--- config.mk ---
export PLATFORM = asap7
export DESIGN_NAME = pc_sequencer
export DESIGN_NICKNAME = d
export VERILOG_FILES = /design/src/rtl/uc_pkg.sv /design/src/rtl/return_stack.sv /design/src/rtl/pc_sequencer.sv
export SDC_FILE = /design/constraint.sdc
export NUM_CORES = 1
export LEC_CHECK = 0
export ABC_AREA = 0
export BUFFER_PORTS_ARGS = -buffer_cell BUFx4_ASAP7_75t_R
export CAP_MARGIN = 20
export CORE_MARGIN = 1.5
export CORE_UTILIZATION = 55
export CORNER = BC
export CTS_BUF_LIST = BUFx8_ASAP7_75t_R
export CTS_CLUSTER_SIZE = 25
export DETAILED_ROUTE_END_ITERATION = 8
export GPL_ROUTABILITY_DRIVEN = 0
export PLACE_DENSITY = 0.77
export SLEW_MARGIN = 20
export SYNTH_ARGS = -nofsm -noshare
export SYNTH_HDL_FRONTEND = slang
export SYNTH_HIERARCHICAL = 1
export SYNTH_MINIMUM_KEEP_SIZE = 0
export SYNTH_SLANG_ARGS = --single-unit
--- constraint.sdc ---
# times in ps, capacitances in fF
create_clock -name clk -period 429 [get_ports clk]
set_input_delay 0 -clock clk [delete_from_list [all_inputs] [get_ports clk]]
set_output_delay 0 -clock clk [all_outputs]
set_load 2 [all_outputs]
--- src/rtl/uc_pkg.sv ---
// Shared encodings for the program-flow sequencer: decoded flow ops and FSM states.
package uc_pkg;

    typedef enum logic [2:0] {
        OP_SEQ  = 3'd0,
        OP_JMP  = 3'd1,
        OP_BZ   = 3'd2,
        OP_CALL = 3'd3,
        OP_RET  = 3'd4,
        OP_RETI = 3'd5,
        OP_HALT = 3'd6,
        OP_RSV  = 3'd7
    } op_e;

    typedef enum logic [1:0] {
        ST_FETCH = 2'd0,
        ST_EXEC  = 2'd1,
        ST_IRQ   = 2'd2,
        ST_HALT  = 2'd3
    } state_e;

    function automatic logic is_return(input op_e op);
        return (op == OP_RET) || (op == OP_RETI);
    endfunction

endpackage

--- src/rtl/return_stack.sv ---
// LIFO of return addresses; pointer counts 0..DEPTH and never wraps, contents are not reset.
module return_stack #(
    parameter int DEPTH = 4,
    parameter int W     = 12
) (
    input  logic         clk,
    input  logic         arst,
    input  logic         push,
    input  logic         pop,
    input  logic [W-1:0] push_data,
    output logic [W-1:0] pop_data,
    output logic         full,
    output logic         empty,
    output logic         almost_full
);

    localparam int IW  = $clog2(DEPTH);
    localparam int SPW = IW + 1;

    logic [SPW-1:0] sp_q, sp_d;
    logic [W-1:0]   mem_q [DEPTH];
    logic [IW-1:0]  rd_idx;

    assign full        = (sp_q == SPW'(DEPTH));
    assign empty       = (sp_q == '0);
    assign almost_full = (sp_q == SPW'(DEPTH - 1));
    assign rd_idx      = sp_q[IW-1:0] - IW'(1);
    assign pop_data    = mem_q[rd_idx];

    always_comb begin
        sp_d = sp_q;
        if (push && !full) begin
            sp_d = sp_q + SPW'(1);
        end else if (pop && !empty) begin
            sp_d = sp_q - SPW'(1);
        end
    end

    always_ff @(posedge clk or posedge arst) begin
        if (arst) begin
            sp_q <= '0;
        end else begin
            sp_q <= sp_d;
        end
    end

    always_ff @(posedge clk) begin
        if (push && !full) begin
            mem_q[sp_q[IW-1:0]] <= push_data;
        end
    end

endmodule

--- src/rtl/pc_sequencer.sv ---
// Program-flow sequencer: fetch/execute/interrupt FSM driving program-counter strobes,
// with a hardware return stack for CALL/RET and interrupt entry.
module pc_sequencer
    import uc_pkg::*;
#(
    parameter int                    ADDR_WIDTH  = 12,
    parameter int                    STACK_DEPTH = 4,
    parameter logic [ADDR_WIDTH-1:0] IRQ_VECTOR  = 'h004
) (
    input  logic                  clk,
    input  logic                  arst,
    input  logic                  en,
    input  logic                  mem_ready,
    input  logic [2:0]            op,
    input  logic                  cond,
    input  logic [ADDR_WIDTH-1:0] target,
    input  logic [ADDR_WIDTH-1:0] pc_cur,
    input  logic                  irq,
    output logic                  pc_inc,
    output logic                  pc_load,
    output logic [ADDR_WIDTH-1:0] pc_next,
    output logic                  fetch_req,
    output logic                  exec_en,
    output logic                  irq_ack,
    output logic                  halted,
    output logic                  stack_err
);

    state_e state_q, state_d;
    logic   ie_q, ie_d;
    logic   err_q, err_d;

    op_e                   op_w;
    logic                  st_push, st_pop;
    logic [ADDR_WIDTH-1:0] st_push_data, st_pop_data;
    logic                  st_full, st_empty, st_almost_full;
    logic                  full_after;

    assign op_w      = op_e'(op);
    assign stack_err = err_q;

    return_stack #(
        .DEPTH (STACK_DEPTH),
        .W     (ADDR_WIDTH)
    ) u_stack (
        .clk         (clk),
        .arst        (arst),
        .push        (st_push),
        .pop         (st_pop),
        .push_data   (st_push_data),
        .pop_data    (st_pop_data),
        .full        (st_full),
        .empty       (st_empty),
        .almost_full (st_almost_full)
    );

    // Reset is folded in combinationally so strobes drop the instant arst rises.
    always_comb begin
        state_d      = state_q;
        ie_d         = ie_q;
        err_d        = err_q;
        pc_inc       = 1'b0;
        pc_load      = 1'b0;
        pc_next      = '0;
        fetch_req    = 1'b0;
        exec_en      = 1'b0;
        irq_ack      = 1'b0;
        st_push      = 1'b0;
        st_pop       = 1'b0;
        st_push_data = '0;
        full_after   = st_full;
        halted       = (state_q == ST_HALT) && !arst;

        if (!arst && en) begin
            unique case (state_q)
                ST_FETCH: begin
                    fetch_req = 1'b1;
                    if (mem_ready) state_d = ST_EXEC;
                end
                ST_EXEC: begin
                    exec_en = 1'b1;
                    unique case (op_w)
                        OP_JMP: begin
                            pc_load = 1'b1;
                            pc_next = target;
                        end
                        OP_BZ: begin
                            if (cond) begin
                                pc_load = 1'b1;
                                pc_next = target;
                            end else begin
                                pc_inc = 1'b1;
                            end
                        end
                        OP_CALL: begin
                            if (!st_full) begin
                                st_push      = 1'b1;
                                st_push_data = pc_cur + ADDR_WIDTH'(1);
                                pc_load      = 1'b1;
                                pc_next      = target;
                                full_after   = st_almost_full;
                            end else begin
                                pc_inc = 1'b1;
                                err_d  = 1'b1;
                            end
                        end
                        OP_RET, OP_RETI: begin
                            if (!st_empty) begin
                                st_pop     = 1'b1;
                                pc_load    = 1'b1;
                                pc_next    = st_pop_data;
                                full_after = 1'b0;
                                if (op_w == OP_RETI) ie_d = 1'b1;
                            end else begin
                                pc_inc = 1'b1;
                                err_d  = 1'b1;
                            end
                        end
                        OP_HALT: ;
                        default: pc_inc = 1'b1;
                    endcase
                    // Interrupt is taken only if the stack can still absorb the return address.
                    if (op_w == OP_HALT) begin
                        state_d = ST_HALT;
                    end else if (irq && ie_d && !full_after) begin
                        state_d = ST_IRQ;
                    end else begin
                        state_d = ST_FETCH;
                    end
                end
                ST_IRQ: begin
                    st_push      = !st_full;
                    st_push_data = pc_cur;
                    pc_load      = 1'b1;
                    pc_next      = IRQ_VECTOR;
                    irq_ack      = 1'b1;
                    ie_d         = 1'b0;
                    state_d      = ST_FETCH;
                end
                ST_HALT: begin
                    if (irq && ie_q && !st_full) state_d = ST_IRQ;
                end
            endcase
        end
    end

    always_ff @(posedge clk or posedge arst) begin
        if (arst) begin
            state_q <= ST_FETCH;
            ie_q    <= 1'b1;
            err_q   <= 1'b0;
        end else begin
            state_q <= state_d;
            ie_q    <= ie_d;
            err_q   <= err_d;
        end
    end

endmodule
==> out/metrics.yaml, run 1 <==
global_routing:
  overflow: 0
  grt_pass1_wl_um: 1720
  grtUsageTotal: 0.0783
  grt_start_max_net_pins: 80
  grt_pass1_vias: 3647
sta:
  hold_violations: 0
  drv_slew: 0
  fin_crit_ps: 329
  setup_viol: 0
  whs_ps: 1.76
  skew_ps: 2.01
  slew_headroom: 0.419
  tightest_slew_ps: 186
  rsz0062_at_grt: "no"
  tns_ps: 0
  fin_crit_sh: 0.767
  fmax_ghz: 3.04
drt:
  drtAntennaViolNets: 0
  postRouteWirelength_um: 1060
  wl_m4_um: 92
  drtIter0Drc: 211
  dr.pass1.iters: 4
  drc: 0
  dr_wl_m3_um: 522
  wl_m2_um: 422
  vias: 3968
  detail_route.wl_per_cell_um: 1.92
  vias_per_cell: 7.16
final_layout:
  stdcell_count: 554
  nFillCells: 533
  area_delta_synth_final_pct: 12.1
  layout.nets: 516
  n_antenna_cell: 0
  drive_gt1_frac: 0.302
  stdcell_area_um2: 58.0
synth:
  synth_comb_area_leader: "compound AO/OA/AOI/OAI gates"
  synth_seq_cells: 55
  synth_area_um2: 51.7
  synth-compound-area-share: 0.273
  yosysUniqueCellTypes: 37
  synthSimpleGateAreaFrac: 0.266
  synth_xor_xnor_area_share: 0.0254
  yosysWarnings: 33
  ys_seq_area_frac: 0.322
  synthCells: 445
  synthAdderAreaFrac: 0
  syn_area_per_cell_um2: 0.116
min_path:
  hp-class: "in -> reg"
cts:
  clk_pin_slew_worst_paths_ps: 14
  numCtsBuffers: 5
  htree_levels: 2
  clockBufferDepth: 2
  cts_tree: "done"
  clock_tree.root_cell: "BUFx8"
  cts_resized: 0
  cts_num_sinks: 55
  insertion_delay_ps: 37
floorplan:
  start_util: 0.566
  die_area_um2: 161
  io_pins: 52
  core_um2: 91.3
  chipHeight_um: 12.7
  dieWidth_um: 12.7
  rows: 35
setup_path:
  cpMaxStageDelayCell: "INVx1"
  start_kind: "register"
  max_stage_delay_ps: 55
  critical_path_class: "reg -> reg"
  cp-end-kind: "register"
  path_cells: "INVx2, AND2x2, NAND2x1, INVx2, AO21x1, AND2x2, INVx1, OR3x1, AO21x1"
  r2r_slack_ps: 100
  worstPathArrival_ps: 364
  cp_max_fo: 32
  crit_required_ps: 464
power:
  ir_drop_uv: 3270
  power.density_nw_per_um2: 12600
  p_leak_nw: 37.2
  power.total_uw: 730
run:
  maxCapViolations: 0
place:
  dp.cells: 539
  io_buffer_count: 51
  placed_area_um2: 56.4
  dp_hpwl_um: 758
status:
  status: "finished clean"
registers in the layout (all words and copies together), names as in the netlist:
register / flops
ie_q: 1
u_stack/sp_q: 3
stack_err: 1
state_q: 2
u_stack/mem_q: 48
path summary, 6_finish.rpt:
path | from | to | cells after the start
setup / recovery | state_q[1] | u_stack/mem_q[1][4] | 9
hold / removal | op[2] | stack_err | 3
setup reg to reg | state_q[1] | u_stack/mem_q[1][4] | 9
hold reg to reg | u_stack/mem_q[2][9] | u_stack/mem_q[2][9] | 2
max in group asynchronous | arst | ie_q | 6
min in group asynchronous | arst | u_stack/sp_q[1] | 5
stage by stage:
stage / util / setup WS (ps)
4_1_cts: 0.635 / 103
3_3_place_gp: 0.617 / 108
5_1_grt: 0.635 / 88.6
6_report: 0.635 / 100
2_1_floorplan: - / 182
3_5_place_dp: 0.617 / 100
kinds of logic after synthesis:
logic type | count (synthesis)
xor+xnor | 8
compound gates | 139
other cells | 2
flops | 55
simple gates | 145
buf+inv | 96
per-layer routing:
metal,share of wire,global-route usage
M5,0.024,0.0165
M3,0.49,0.157
M6,0,0
M4,0.087,0.0211
M7,0,0
M2,0.40,0.185
cells in the mapped netlist:
cell         count  share of area
INVx2            5         0.0056
XOR2x1           2         0.0068
AO32x1           8          0.018
NAND2x1         20          0.034
OR3x1            8          0.014
NOR2x1          29          0.049
BUFx12f          1         0.0051
DFFASRHQNx1      7          0.051
AND4x1          29          0.057
XOR2x2           4          0.012
AND3x1          10          0.017
XNOR2x2          2         0.0062
NOR2x2           1         0.0028
AND2x2          26          0.044
OAI21x1          2         0.0045
AO21x2           1         0.0020
OR2x2            1         0.0017
OR5x1            1         0.0023
OA21x2          15          0.030
AND5x2           1         0.0056
INVx1           56          0.047
OR4x1           17          0.034
BUFx2           25          0.035
TIEHIx1          2         0.0017
BUFx3            4         0.0068
AND3x4           1         0.0039
AO21x1          76           0.13
INVx3            1         0.0014
AND3x2           1         0.0020
BUFx4f           2         0.0045
AO22x1          14          0.036
AOI21x1          2         0.0045
BUFx6f           2         0.0056
AO31x2           1         0.0045
DFFHQNx1        48           0.27
OA211x2         19          0.043
AO221x1          1         0.0028
report_power, final:
part | switching [mW] | total, mW | internal (mW)
clock | 0.0650 | 0.121 | 0.0559
sequential | 0.0309 | 0.312 | 0.281
combinational | 0.159 | 0.297 | 0.137
total | 0.255 | 0.730 | 0.475
critical path: cells and delay by family, from the launching register on:
| kind | cells | cell delay [ps] |
|---|---|---|
| and+or+nand+nor | 4 | 133 |
| AOI/OAI and AO/OA | 2 | 38 |
| DFF | 1 | 53 |
| buffers and inverters | 3 | 95 |
cell type report:
cell class	instances	area (um2)	area share
Tap cell	70	2.04	0.0352
Clock inverter	3	0.190	0.00327
Tie cell	7	0.306	0.00528
Clock buffer	5	0.875	0.0151
Inverter	62	2.81	0.0485
Timing Repair Buffer	60	5.89	0.102
Sequential cell	55	16.7	0.287
Multi-Input combinational cell	292	29.2	0.504
cells in the final DEF, fill, tap and decap left out, types with 2 or more instances in the layout:
cell         synthesis  final
AND2x2              26     26
AND3x1              10     10
AND4x1              29     29
AO21x1              76     76
AO22x1              14     14
AO32x1               8      8
AOI21x1              2      2
BUFx2               25      7
BUFx3                4      2
BUFx4                0     51
BUFx8                0      5
DFFASRHQNx1          7      7
DFFHQNx1            48     48
INVx1               56     57
INVx2                5      6
NAND2x1             20     20
NOR2x1              29     29
OA211x2             19     19
OA21x2              15     15
OAI21x1              2      2
OR3x1                8      8
OR4x1               17     17
TIEHIx1              2      7
XNOR2x2              2      2
XOR2x1               2      2
XOR2x2               4      4
repair_timing:
item,in CTS,in global routing
setup buffers,0,0
endpoints found under the setup margin,0,0
hold endpoints to repair,9,0
hold buffers,7,0
Power figures use the tool's default switching activity.
==> inputs of run 2 (changes only) <==
==> constraint.sdc (replaced) <==
# times in ps, capacitances in fF
create_clock -name clk -period 338 [get_ports clk]
set_input_delay 0 -clock clk [delete_from_list [all_inputs] [get_ports clk]]
set_output_delay 0 -clock clk [all_outputs]
set_load 2 [all_outputs]
==> run 2 against run 1 <==
Final area increased by 1.2%; critical path depth unchanged; maximum frequency increased by 20%; final cell count increased by 1.1%; clock power increased by 41%; non-clock buffer count increased by 6; power increased by 30%; combinational power increased by 26%; utilization increased by 0.75 points; first-iteration DRC count decreased by 57%; worst setup slack got worse by 36 ps; register-to-register slack got worse by 36 ps; critical path type unchanged; largest cell class unchanged; highest routed layer unchanged.
==> out/metrics.yaml, run 2 (synthesis results as in run 1) <==
cts:
  clock_tree.root_cell: "BUFx8"
  cts_tree: "done"
  htree_levels: 2  # unchanged
  cts_num_sinks: 55  # unchanged
  insertion_delay_ps: 38  # about the same
  clk_pin_slew_worst_paths_ps: 15  # about the same
  clockBufferDepth: 2  # unchanged
  numCtsBuffers: 5  # unchanged
  cts_resized: 0  # unchanged
final_layout:
  area_delta_synth_final_pct: 13.4
  n_antenna_cell: 0  # unchanged
  mostFrequentLayoutCells: "76 x AO21x1, 56 x INVx1, 51 x BUFx4"
  layout.nets: 522  # +1.2%
  layout_commonest_cell: "AO21x1"
  drive_gt1_frac: 0.312  # +0.0106
  largest_register_ffs: 48  # unchanged
sta:
  fin_crit_ps: 274  # -55.4 ps
  tightest_slew_ps: 87.7  # -98.2 ps
  hold_violations: 0  # unchanged
  rsz0062_at_grt: "no"
  skew_ps: 2.07  # +0.0578 ps
  fin_ws_ps: 64.4  # -35.6 ps
  drv_slew: 0  # unchanged
  fin_crit_sh: 0.809  # +0.0425
  tns_ps: 0  # unchanged
  setup_viol: 0  # unchanged
  fmax_ghz: 3.65  # +20%
  slew_headroom: 0.726  # +0.307
setup_path:
  critPathLaunch: "state_q[1]"
  cp-end-kind: "register"
  start_kind: "register"
  reg2reg_depth: 9  # unchanged
  worstPathArrival_ps: 309  # -56 ps
  cp_max_fo: 13  # -59%
  crit_required_ps: 373  # -91 ps
  setup.worst_path.end: "u_stack/sp_q[2]"
  rr_endpoint: "u_stack/sp_q[2]"
  r2r_slack_ps: 64  # -36 ps
  reg2reg_from: "state_q[1]"
  critical_path_class: "reg -> reg"
drt:
  detail_route.wl_per_cell_um: 1.93  # +0.51%
  vias_per_cell: 7.26  # +1.4%
  drtAntennaViolNets: 0  # unchanged
  dr_wl_m3_um: 532  # +1.9%
  vias: 4067  # +2.5%
  wl_m4_um: 101  # +9.8%
  drc: 0  # unchanged
  postRouteWirelength_um: 1080  # +1.6%
  drtIter0Drc: 90  # -57%
  top_layer: "M5"
  dr.pass1.iters: 3  # -1
  wl_m2_um: 417  # -1.2%
global_routing:
  grt_pass1_vias: 3692  # +1.2%
  grt_pass1_wl_um: 1740  # +1.6%
  grt_start_max_net_pins: 40  # -50%
  overflow: 0  # unchanged
  grtUsageTotal: 0.0790  # +0.000655
place:
  io_buffer_count: 51  # unchanged
  dp_hpwl_um: 777  # +2.4%
  post-place-ws_ps: 67.7  # -32.6 ps
floorplan:
  rows: 35  # unchanged
  start_util: 0.566  # unchanged
  io_pins: 52  # unchanged
  dieWidth_um: 12.7  # unchanged
  core_um2: 91.3  # unchanged
  chipHeight_um: 12.7  # unchanged
  die_area_um2: 161  # unchanged
power:
  power.total_uw: 948  # +30%
  p_leak_nw: 37.9  # +2.0%
  power.density_nw_per_um2: 16200  # +28%
  ir_drop_uv: 4250  # +30%
status:
  status: "finished clean"
run:
  maxCapViolations: 0  # unchanged
min_path:
  hp-class: "in -> reg"
[run 2: changes by cell type in the layout (fill, tap and decap cells not counted), sizes merged]
cell  before  now
INV       65   64
BUF       65   72
[run 2: how the worst min path moves through the flow]
stage              start         end  slack, ps  depth (start not counted)
6_report       mem_ready  state_q[0]          2                          4
5_1_grt        mem_ready  state_q[0]        0.8                          4
3_3_place_gp        arst   stack_err         13                          2
4_1_cts        mem_ready  state_q[0]          1                          4
2_1_floorplan       arst   stack_err        -13                          1
3_5_place_dp        arst   stack_err         14                          2
[run 2: stage by stage]
stage | area [um2] | util | hold WS, ps | instances
2_1_floorplan | 51.9 | - | -12.7 | 450
3_5_place_dp | 56.8 | 0.622 | 13.5 | 544
5_1_grt | 58.7 | 0.642 | 0.803 | 560
6_report | 58.7 | 0.642 | 1.81 | 560
4_1_cts | 58.7 | 0.642 | 1.12 | 560
3_3_place_gp | 56.8 | 0.622 | 12.7 | 544
[run 2: cell type report]
cell class / count / area [um2]
clock buffer: 6 / 1.05
clock inverter: 2 / 0.190
fill: 511 / 32.7
inverter: 62 / 2.81
multi-input combinational: 292 / 29.2
sequential: 55 / 16.7
tap: 70 / 2.04
tie: 7 / 0.306
timing repair buffer: 66 / 6.40
[run 2: timing repair]
item / CTS / global route
hold endpoints to repair: 10 / 0
hold buffers: 8 / 0
setup buffers: 0 / 0
[run 2: where the power goes]
group / leakage (nW) / internal, mW / switching (mW)
Combinational: 28.5 / 0.176 / 0.199
Clock: 1.06 / 0.0850 / 0.0861
Sequential: 8.32 / 0.357 / 0.0440
[run 2: routing by layer]
metal | up-vias | global-route usage
M1 | 1624 | -
M2 | 2150 | 0.185
M3 | 264 | 0.162
M4 | 29 | 0.0182
M5 | 0 | 0.0165
M6 | 0 | 0
M7 | - | 0
[run 2: worst max-delay path: stages (launching register included)]
cell and delay [ps]:
DFFASRHQNx1 52, INVx2 21, OR4x1 40, INVx3 12
AO21x1 14, AND2x2 25, INVx1 25, BUFx3 25
OR4x1 26, OA211x2 26
==> inputs of run 3 (changes only) <==
--- a/config.mk
+++ b/config.mk
@@ -9,13 +9,13 @@
 export BUFFER_PORTS_ARGS = -buffer_cell BUFx4_ASAP7_75t_R
 export CAP_MARGIN = 20
 export CORE_MARGIN = 1.5
-export CORE_UTILIZATION = 55
+export CORE_UTILIZATION = 54
 export CORNER = BC
 export CTS_BUF_LIST = BUFx8_ASAP7_75t_R
 export CTS_CLUSTER_SIZE = 25
 export DETAILED_ROUTE_END_ITERATION = 8
 export GPL_ROUTABILITY_DRIVEN = 0
-export PLACE_DENSITY = 0.77
+export PLACE_DENSITY = 0.79
 export SLEW_MARGIN = 20
 export SYNTH_ARGS = -nofsm -noshare
 export SYNTH_HDL_FRONTEND = slang
==> constraint.sdc (replaced) <==
# times in ps, capacitances in fF
create_clock -name clk -period 240 [get_ports clk]
set_input_delay 0 -clock clk [delete_from_list [all_inputs] [get_ports clk]]
set_output_delay 0 -clock clk [all_outputs]
set_load 2 [all_outputs]
==> run 3 against run 2 <==
Final area is 7.2% higher; clock power is 37% higher; die area is 1.4% higher; utilization is 3.9 points higher; largest cell class unchanged.
==> out/metrics.yaml, run 3 (synthesis results as in run 1) <==
setup_path:
  cp_max_fo: 11  # -2
  r2r_slack_ps: 6  # -59 ps
  cp-end-kind: "primary output"
  rr_endpoint: "u_stack/mem_q[2][3]"
  critical_path_class: "reg -> out"
  worstPathArrival_ps: 235  # -74 ps
  reg2reg_depth: 9  # unchanged
  reg2reg_from: "u_stack/sp_q[0]"
  crit_required_ps: 240  # -133 ps
  start_kind: "register"
final_layout:
  nFillCells: 511  # unchanged
  drive_gt1_frac: 0.371  # +0.0590
  stdcell_area_um2: 62.9  # +7.2%
  layout.nets: 560  # +7.3%
  largest_register_ffs: 48  # unchanged
  regArea_um2: 16.7  # unchanged
  area_delta_synth_final_pct: 21.6
  layout_commonest_cell: "AO21x1"
  n_antenna_cell: 0  # unchanged
  multi_input_area_um2: 29.4  # +0.75%
  stdcell_count: 598  # +6.8%
  mostFrequentLayoutCells: "75 x AO21x1, 56 x BUFx4, 54 x INVx1"
  final_util: 0.681  # +0.0387
power:
  p_leak_nw: 42.3  # +12%
  power.density_nw_per_um2: 23700  # +47%
  combPwrFrac: 0.469  # +0.073
  ir_drop_uv: 6880  # +62%
  swShare: 0.342  # -0.00606
  power.total_mw: 1.49  # +57%
  pwr-share-seq: 0.374  # -0.049
  p_int_uw: 981  # +59%
  clock_power_share: 0.157  # -0.024
  p_switching_uw: 509  # +54%
sta:
  fin_crit_ps: 235
  tns_ps: 0  # unchanged
  setup_viol: 0  # unchanged
  hold_violations: 0  # unchanged
  fin_crit_sh: 0.978
  skew_ps: 2.27  # +0.205 ps
  rsz0062_at_grt: "no"
  tightest_slew_ps: 70.2  # -17.6 ps
  fmax_ghz: 4.26
  slew_headroom: 0.781  # +0.0549
  drv_slew: 0  # unchanged
drt:
  vias_per_cell: 7.26  # about the same
  drtIter0Drc: 134  # +49%
  vias: 4340  # +6.7%
  detail_route.wl_per_cell_um: 2.08  # +7.7%
  drc: 0  # unchanged
  drtAntennaViolNets: 0  # unchanged
  dr.pass1.iters: 4  # +1
  postRouteWirelength_um: 1240  # +15%
cts:
  cts_tree: "done"
  cts_num_sinks: 55  # unchanged
  clk_pin_slew_worst_paths_ps: 15  # about the same
  clockBufferDepth: 2  # unchanged
  insertion_delay_ps: 38  # about the same
  htree_levels: 2  # unchanged
  numCtsBuffers: 5  # unchanged
  clock_tree.root_cell: "BUFx8"
place:
  io_buffer_count: 51  # unchanged
  dp_hpwl_um: 842  # +8.4%
  placed_area_um2: 58.5  # +2.9%
  dp.cells: 559  # +2.8%
global_routing:
  grtUsagem2: 0.197  # +0.0119
  grt-busiest-layer: "M2"
  grt_pass1_vias: 3901  # +5.7%
  grtUsageTotal: 0.0883  # +0.00933
  overflow: 0  # unchanged
  grt_pass1_wl_um: 1900  # +9.3%
  gr-usage-m3: 0.185  # +0.0230
  grt_start_max_net_pins: 29  # -28%
  use_m4: 0.0206  # +0.00233
status:
  status: "finished clean"
min_path:
  whs_endpoint: "state_q[1]"
  hp-class: "in -> reg"
  hp-start: "irq"
  worstHoldPathCells: 3  # -1
floorplan:
  dieWidth_um: 12.8  # +0.71%
  io_pins: 52  # unchanged
  chipHeight_um: 12.8  # +0.71%
  die_area_um2: 163  # +1.4%
  core_um2: 92.4  # +1.1%
  rows: 35  # unchanged
  start_util: 0.560  # -0.00625
run:
  maxCapViolations: 0  # unchanged
[run 3: cell count changes in the layout (fill, tap and decap cells not counted), moves of 2 or more]
cell / delta
BUFx6f: +4
INVx1: -2
BUFx3: +24
BUFx4: +5
INVx2: +2
[run 3: repair_timing]
| item | in CTS | in global routing |
|---|---|---|
| endpoints found under the hold margin | 9 | 0 |
| gates cloned | 4 | 3 |
| pin swaps | 2 | 3 |
| setup endpoints to repair | 12 | 25 |
| hold buffers | 7 | 0 |
| gates resized for setup | 9 | 7 |
| setup buffers | 6 | 11 |
[run 3: final cells by class]
class / count / area share
tap: 70 / 0.0325
inverter: 62 / 0.0457
timing repair buffer: 103 / 0.166
sequential: 55 / 0.265
multi-input combinational: 293 / 0.468
clock inverter: 2 / 0.00209
clock buffer: 6 / 0.0167
tie: 7 / 0.00487
[run 3: power groups by stage]
stage | registers [mW] | clock network, mW | logic, mW
after detailed placement | 0.568 | 0 | 0.564
after global placement | 0.567 | 0 | 0.559
after floorplan | 0.561 | 0 | 0.501
after CTS | 0.556 | 0.234 | 0.633
after global routing | 0.561 | 0.245 | 0.723
final | 0.557 | 0.234 | 0.698
[run 3: metal layers]
| layer | wire length [um] | part of all wire |
|---|---|---|
| M2 | 442 | 0.36 |
| M6 | 0 | 0 |
| M7 | 0 | 0 |
| M4 | 138 | 0.11 |
| M3 | 615 | 0.50 |
| M5 | 46 | 0.037 |
[run 3: per-stage QoR]
stage          setup slack, ps  hold WS [ps]
5_1_grt                 0.0482          1.75
6_report                  5.34          2.76
4_1_cts                  0.262          1.99
3_3_place_gp              9.94          13.8
2_1_floorplan             1.08         -12.7
3_5_place_dp              6.83          13.7
[run 3: worst max-delay path by stage]
stage                                from                  end  slack, ps  cells after the start
after CTS                 u_stack/sp_q[0]          pc_next[11]        0.3                      8
after detailed placement       state_q[1]  u_stack/mem_q[3][0]          7                      9
after global routing      u_stack/sp_q[1]           pc_next[7]       0.05                      8
after global placement         state_q[1]  u_stack/mem_q[1][6]         10                      7
final                     u_stack/sp_q[0]          pc_next[11]          5                      8
after floorplan           u_stack/sp_q[1]  u_stack/mem_q[2][2]          1                     10
[run 3: critical path: stages (launching register included)]
cell         delay (ps)
DFFASRHQNx1          49
BUFx10               21
INVx4                10
BUFx6f               15
OA211x2              26
AO21x1               18
AO22x2               20
AND2x2               14
BUFx4                19
